$ cat src/rtl/aer_rate_encoder_if.sv
// AER output bus: a single event address with a valid/ready handshake.
//
// Handshake: an event transfers on every rising clk edge where aer_valid and
// aer_ready are both 1. Once the master raises aer_valid, it holds aer_valid and
// aer_addr stable until that transfer happens, so an event is never withdrawn.
// The slave may drive aer_ready freely, and aer_ready may depend on aer_valid.
interface aer_rate_encoder_if #(
  parameter int ADDR_W = 2
);
  logic [ADDR_W-1:0] aer_addr;
  logic              aer_valid;
  logic              aer_ready;

  modport master (output aer_addr, output aer_valid, input aer_ready);
  modport slave  (input aer_addr, input aer_valid, output aer_ready);
endinterface

$ cat src/rtl/aer_rate_encoder.sv
// N-channel rate encoder with an AER output.
// Each channel maps its pixel intensity to a spike period and counts down with a
// staggered start phase. Fired spikes wait in per-channel pending flags. A
// round-robin arbiter moves them onto one AER bus. A spike that finds its own
// channel's flag still set is lost and counted in a saturating drop counter.
module aer_rate_encoder #(
  parameter int NUM_CH       = 4,
  parameter int PIXEL_WIDTH  = 4,
  parameter int CNT_WIDTH    = 8,
  parameter int BASE_PERIOD  = 4,
  parameter int STEP_SHIFT   = 1,
  parameter int QUIET_PERIOD = 100,
  parameter int PHASE_STEP   = 1,
  parameter int DROP_WIDTH   = 16
) (
  input  logic                          clk,
  input  logic                          rst_n,
  input  logic                          enable,
  input  logic [NUM_CH*PIXEL_WIDTH-1:0] pixels_in,
  output logic [NUM_CH-1:0]             spike_out,
  aer_rate_encoder_if.master            aer,
  output logic [DROP_WIDTH-1:0]         drop_cnt,
  input  logic                          drop_clr
);

  localparam int     ADDR_W  = $clog2(NUM_CH);
  localparam int     SUM_W   = DROP_WIDTH + $clog2(NUM_CH + 1);
  localparam longint CNT_MAX = (longint'(1) << CNT_WIDTH) - 1;

  // Reload value (period - 1) for a pixel. The period saturates at the counter range.
  function automatic logic [CNT_WIDTH-1:0] reload_val(input logic [PIXEL_WIDTH-1:0] p);
    longint per;
    if (p == '0) begin
      per = longint'(QUIET_PERIOD);
    end else begin
      per = longint'(BASE_PERIOD) +
            (((longint'(1) << PIXEL_WIDTH) - 1 - longint'(p)) << STEP_SHIFT);
    end
    if (per > CNT_MAX) per = CNT_MAX;
    return CNT_WIDTH'(per - 1);
  endfunction

  // Start phase of channel i. It is used at reset and whenever the encoders are disabled.
  function automatic logic [CNT_WIDTH-1:0] phase_val(input int i);
    return CNT_WIDTH'(i * PHASE_STEP);
  endfunction

  logic [CNT_WIDTH-1:0]  cnt_q [NUM_CH];
  logic [CNT_WIDTH-1:0]  cnt_d [NUM_CH];
  logic [NUM_CH-1:0]     pend_q, pend_d;
  logic [NUM_CH-1:0]     spike_q;
  logic [NUM_CH-1:0]     fire;
  logic [NUM_CH-1:0]     grant_mask;
  logic [NUM_CH-1:0]     drop_vec;
  logic [ADDR_W-1:0]     ptr_q, ptr_d;
  logic [ADDR_W-1:0]     addr_q;
  logic                  valid_q;
  logic                  load;
  logic                  grant_vld;
  logic [ADDR_W-1:0]     grant_idx;
  logic [DROP_WIDTH-1:0] drop_q, drop_d;
  logic [SUM_W-1:0]      drop_n, drop_sum;

  // Countdown per channel. On expiry, reload from the pixel seen that cycle;
  // a nonzero pixel also fires.
  always_comb begin
    fire = '0;
    for (int i = 0; i < NUM_CH; i++) begin
      cnt_d[i] = phase_val(i);
      if (enable) begin
        if (cnt_q[i] == '0) begin
          cnt_d[i] = reload_val(pixels_in[i*PIXEL_WIDTH +: PIXEL_WIDTH]);
          fire[i]  = (pixels_in[i*PIXEL_WIDTH +: PIXEL_WIDTH] != '0);
        end else begin
          cnt_d[i] = cnt_q[i] - CNT_WIDTH'(1);
        end
      end
    end
  end

  // Round-robin grant. The search starts at the pointer. A new event loads only
  // when the output register is empty or is being accepted this cycle.
  always_comb begin
    load       = enable && (!valid_q || aer.aer_ready);
    grant_vld  = 1'b0;
    grant_idx  = '0;
    grant_mask = '0;
    if (load) begin
      for (int k = 0; k < NUM_CH; k++) begin
        if (!grant_vld && pend_q[(int'(ptr_q) + k) % NUM_CH]) begin
          grant_vld = 1'b1;
          grant_idx = ADDR_W'((int'(ptr_q) + k) % NUM_CH);
        end
      end
    end
    if (grant_vld) grant_mask[grant_idx] = 1'b1;
    ptr_d = ptr_q;
    if (grant_vld) ptr_d = (int'(grant_idx) == NUM_CH - 1) ? '0 : grant_idx + ADDR_W'(1);
  end

  // Pending update: set wins over the grant clear. A fire onto a flag that is
  // still set, and not granted, is a drop.
  always_comb begin
    drop_vec = fire & pend_q & ~grant_mask;
    pend_d   = enable ? ((pend_q & ~grant_mask) | fire) : '0;
    drop_n   = '0;
    for (int i = 0; i < NUM_CH; i++) drop_n = drop_n + SUM_W'(drop_vec[i]);
    drop_sum = SUM_W'(drop_q) + drop_n;
    drop_d   = (drop_sum[SUM_W-1:DROP_WIDTH] != '0) ? '1 : drop_sum[DROP_WIDTH-1:0];
    if (drop_clr) drop_d = '0;
  end

  // State registers: counters, pending flags, pointer, AER output register, drop counter.
  always_ff @(posedge clk or negedge rst_n) begin
    if (!rst_n) begin
      for (int i = 0; i < NUM_CH; i++) cnt_q[i] <= phase_val(i);
      pend_q  <= '0;
      spike_q <= '0;
      ptr_q   <= '0;
      addr_q  <= '0;
      valid_q <= 1'b0;
      drop_q  <= '0;
    end else begin
      for (int i = 0; i < NUM_CH; i++) cnt_q[i] <= cnt_d[i];
      pend_q  <= pend_d;
      spike_q <= fire;
      ptr_q   <= ptr_d;
      drop_q  <= drop_d;
      if (grant_vld) begin
        addr_q  <= grant_idx;
        valid_q <= 1'b1;
      end else if (valid_q && aer.aer_ready) begin
        valid_q <= 1'b0;
      end
    end
  end

  assign spike_out     = spike_q;
  assign aer.aer_addr  = addr_q;
  assign aer.aer_valid = valid_q;
  assign drop_cnt      = drop_q;

endmodule

$ cat src/flat_wrapper.sv
// flat-port wrapper written by rule: the top's interface ports become plain ports
module aer_rate_encoder_flat 
#(
  parameter int NUM_CH       = 4,
  parameter int PIXEL_WIDTH  = 4,
  parameter int CNT_WIDTH    = 8,
  parameter int BASE_PERIOD  = 4,
  parameter int STEP_SHIFT   = 1,
  parameter int QUIET_PERIOD = 100,
  parameter int PHASE_STEP   = 1,
  parameter int DROP_WIDTH   = 16
)
  (clk, rst_n, enable, pixels_in, spike_out, drop_cnt, drop_clr, aer_aer_addr, aer_aer_valid, aer_aer_ready);
  aer_rate_encoder_if #(.ADDR_W(2)) aer_i ();
  input  logic clk;
  input  logic rst_n;
  input  logic enable;
  input  logic [NUM_CH*PIXEL_WIDTH-1:0] pixels_in;
  output logic [NUM_CH-1:0] spike_out;
  output logic [DROP_WIDTH-1:0] drop_cnt;
  input  logic drop_clr;
  output wire logic [$bits(aer_i.aer_addr)-1:0] aer_aer_addr;
  output wire logic [$bits(aer_i.aer_valid)-1:0] aer_aer_valid;
  input wire logic [$bits(aer_i.aer_ready)-1:0] aer_aer_ready;
  assign aer_aer_addr = aer_i.aer_addr;
  assign aer_aer_valid = aer_i.aer_valid;
  assign aer_i.aer_ready = aer_aer_ready;
  aer_rate_encoder #(.NUM_CH(NUM_CH), .PIXEL_WIDTH(PIXEL_WIDTH), .CNT_WIDTH(CNT_WIDTH), .BASE_PERIOD(BASE_PERIOD), .STEP_SHIFT(STEP_SHIFT), .QUIET_PERIOD(QUIET_PERIOD), .PHASE_STEP(PHASE_STEP), .DROP_WIDTH(DROP_WIDTH)) u_core (.clk(clk), .rst_n(rst_n), .enable(enable), .pixels_in(pixels_in), .spike_out(spike_out), .aer(aer_i), .drop_cnt(drop_cnt), .drop_clr(drop_clr));
endmodule
$ cat config.mk
export PLATFORM = asap7
export DESIGN_NAME = aer_rate_encoder_flat
export DESIGN_NICKNAME = d
export VERILOG_FILES = /design/src/rtl/aer_rate_encoder_if.sv /design/src/rtl/aer_rate_encoder.sv /design/src/flat_wrapper.sv
export SDC_FILE = /design/constraint.sdc
export NUM_CORES = 1
export LEC_CHECK = 0
export BUFFER_PORTS_ARGS = -buffer_cell BUFx2_ASAP7_75t_R
export CORE_MARGIN = 0.75
export CORE_UTILIZATION = 37
export CORNER = WC
export CTS_CLUSTER_DIAMETER = 40
export DETAILED_ROUTE_END_ITERATION = 8
export GPL_TIMING_DRIVEN = 0
export PLACE_DENSITY = 0.64
export SYNTH_ARGS = -nofsm -noshare
export SYNTH_HDL_FRONTEND = slang
export SYNTH_SLANG_ARGS = --single-unit
$ cat constraint.sdc
# times in ps, capacitances in fF
create_clock -name clk -period 1770 [get_ports clk]
set_clock_uncertainty 5 [all_clocks]
set_input_delay 88.5 -clock clk [delete_from_list [all_inputs] [get_ports clk]]
set_output_delay 88.5 -clock clk [all_outputs]
set_load 0.5 [all_outputs]
==> run summary <==
run status: finished, final reports clean
total of cells resized after clock tree synthesis: 0
routability cong.: 0.552
row count: 45
relative area change from synthesis to final layout: 18.7%
async set-or-reset flop fraction in the synthesized netlist: 100%
number of placed cells counting well taps: 588
post-route non-filler standard cell count: 604
delay of the slowest cell on the worst path: 137 ps
Antenna Diode Count: 0
Top FF cell, synth: DFFASRHQNx1_ASAP7_75t_R
Core ar.: 151 um2
type of the setup path with the least slack: flip-flop to flip-flop
CP most frequent cell: FAx1_ASAP7_75t_R
setup TNS: 0 ps
effective utilization at floorplan: 38.0%
Pleak: 750 nW
HPWL after detailed placement: 824 um
Arrival @ worst endpoint: 1039 ps
WL M4: 91 um
wire length on M2: 411 um
M3 Routed Length: 543 um
GRT Resource Usage Total: 7.03%
kind of start point of the critical path: flip-flop
worst-path fanout max: 9
post-synth design cell area: 57.4 um2
slowest cell on the critical path: FAx1_ASAP7_75t_R
clock transition at the register clock pins on the worst setup and hold paths after CTS: 30 ps
Fin. Hold Viols: 0
portion of synthesized cell area occupied by the leading cell type: 40.3%
most frequent cell after synthesis: DFFASRHQNx1_ASAP7_75t_R
Worst path top cell family by delay: simple AND/OR/NAND/NOR gates
pins over their slew limit: 0
Worst slew margin: 49.1%
portion of the clock cycle consumed by the worst path in the final layout: 54.1%
time the final worst path needs with I/O delays and setup: 957 ps
number of CTS-inserted buffers: 9
number of iterations in the first detailed-routing pass: 4
number of top-level design ports: 44
fmax: 1.04 GHz
routed length per placed instance: 1.77 um
flop and latch count out of synthesis: 61
actual slew at the worst max-slew pin: 163 ps
CTS tree: done
worst-path cell chain: AND4x1, OR2x2, BUFx3, AO211x2, OA21x2, XNOR2x2, FAx1, AND3x1, INVx1, FAx1, MAJx2, AND2x2, OR5x1, OA211x2, BUFx6f
Yosys warnings: 1
horizontal die dimension: 14.0 um
Clock Tree Root: BUFx4_ASAP7_75t_R
count of unresolved DRC violations after routing: 0
area of the die: 195 um2
share of synthesized area occupied by flip-flops and latches: 40.3%
min-delay worst type: input port to flip-flop
iteration-0 DRC count of the detailed router: 89
fraction of final layout cells sized beyond drive strength 1: 39.5%
clock latency on the worst-skew pair: 91 ps
vias in the first global route: 3,819
most used standard cells in the synthesized netlist: DFFASRHQNx1_ASAP7_75t_R, INVx1_ASAP7_75t_R, OA21x2_ASAP7_75t_R
number of filler cells placed in the layout: 773
floorplan die height: 14.0 um
Setup violations, final: 0
post-layout net count: 533
total overflow reported by the global router: 0
largest vdd supply drop: 0.000387 V
sink count of the clock tree: 61
DRT antenna net count: 0
RSZ-0062 raised after global routing: false
syn avg cell area: 0.146 um2
maxcap violations: 0
CP Buf/Inv Count: 3
Yosys top cell by area: DFFASRHQNx1_ASAP7_75t_R
total detailed-routing wirelength: 1.07 mm
number of vias in the routed layout: 4,070
highest metal layer with signal wires: M5
maximum number of pins on one net before global-route repair: 26
ranking of synthesized cells by area: DFFASRHQNx1_ASAP7_75t_R, OA21x2_ASAP7_75t_R, XNOR2x2_ASAP7_75t_R, AND3x1_ASAP7_75t_R, OA211x2_ASAP7_75t_R
WP data required: 1852 ps
number of buffer cells added on primary ports: 42
power density over the cells: 1330 nW/um2
maximum level of the CTS H-tree: 3
Synth Instances: 394
Max Root-Sink Buffers: 2
count of cell types in the netlist: 41
global-route wire length before repair: 1.76 mm
crit path capture type: flip-flop
vias per cell: 6.74
==> sequential cells by signal, indices dropped and copies added (netlist names) <==
signal and count:
u_core.cnt_q 32, u_core.pend_q 4, u_core.spike_out 4, u_core.drop_cnt 16
u_core.aer.aer_valid 1, u_core.aer.aer_addr 2, u_core.ptr_q 2
==> kinds of logic (layout without fill, tap and decap cells) <==
logic type | after synthesis | in the layout | share of synthesized area (%)
adders and majority gates | 4 | 4 | 1.17
xor gates and xnor gates | 21 | 21 | 5.87
DFF | 61 | 61 | 40.3
other | 1 | 61 | 0.0762
AOI/OAI and AO/OA | 101 | 101 | 21.3
and+or+nand+nor | 143 | 143 | 24.7
buffers and inverters | 63 | 123 | 6.63
==> worst paths after layout <==
check	startpoint	endpoint	slack, ps	cells after the start
setup / recovery	u_core.pend_q[1]	u_core.drop_cnt[5]	813	15
hold / removal	aer_aer_ready	u_core.aer.aer_valid	8	2
setup reg to reg	u_core.pend_q[1]	u_core.drop_cnt[5]	813	15
hold reg to reg	u_core.aer.aer_valid	u_core.aer.aer_valid	88	1
max in group asynchronous	rst_n	u_core.cnt_q[16]	1642	3
min in group asynchronous	rst_n	u_core.drop_cnt[10]	11	2
==> per-stage QoR <==
stage / worst slack, ps / hold WS (ps) / utilization [%] / cell area (um2) / power, mW
floorplan: 891 / 40.7 / - / 60.0 / 0.0606
global placement: 823 / 84.8 / 43.5 / 65.7 / 0.0660
detailed placement: 817 / 88.3 / 44.0 / 66.4 / 0.0669
CTS: 816 / 4.16 / 45.2 / 68.2 / 0.0914
global route: 776 / 1.38 / 45.2 / 68.2 / 0.0945
finish: 813 / 7.59 / 45.2 / 68.2 / 0.0908
==> cell type report <==
| cell class | instances | area [um2] | area share [%] |
|---|---|---|---|
| tie cells | 61 | 2.67 | 3.91 |
| repair buffers | 45 | 3.79 | 5.56 |
| multi-input cells | 269 | 30.4 | 44.6 |
| inverters | 39 | 1.71 | 2.50 |
| plain buffers | 24 | 2.10 | 3.08 |
| well taps | 90 | 2.62 | 3.85 |
| flip-flops and latches | 61 | 23.1 | 33.9 |
| clock buffers | 15 | 1.72 | 2.52 |
==> power by group <==
part	switching, mW	internal, mW	total, mW
Clock	0.0109	0.0136	0.0245
Sequential	0.00387	0.0279	0.0319
Combinational	0.0163	0.0176	0.0345
==> cells in the final DEF (no fill, tap or decap), types with 15 or more instances in the layout <==
cell	count
AND2x2_ASAP7_75t_R	21
AND3x1_ASAP7_75t_R	23
BUFx2_ASAP7_75t_R	61
DFFASRHQNx1_ASAP7_75t_R	61
INVx1_ASAP7_75t_R	39
NAND2x1_ASAP7_75t_R	16
NOR2x1_ASAP7_75t_R	20
OA211x2_ASAP7_75t_R	16
OA21x2_ASAP7_75t_R	35
TIEHIx1_ASAP7_75t_R	61
XNOR2x2_ASAP7_75t_R	15
==> repair_timing <==
action / CTS / global route
hold buffers: 1 / 0
setup buffers: 0 / 0
hold endpoints to repair: 11 / 0
setup endpoints to repair: 0 / 0
==> layer usage <==
metal	GRT usage, %	vias up
M1	-	1546
M2	15.7	2282
M3	14.3	211
M4	2.46	31
M5	1.72	0
M6	0	0
M7	0	-
(Power assumes the default switching activity.)
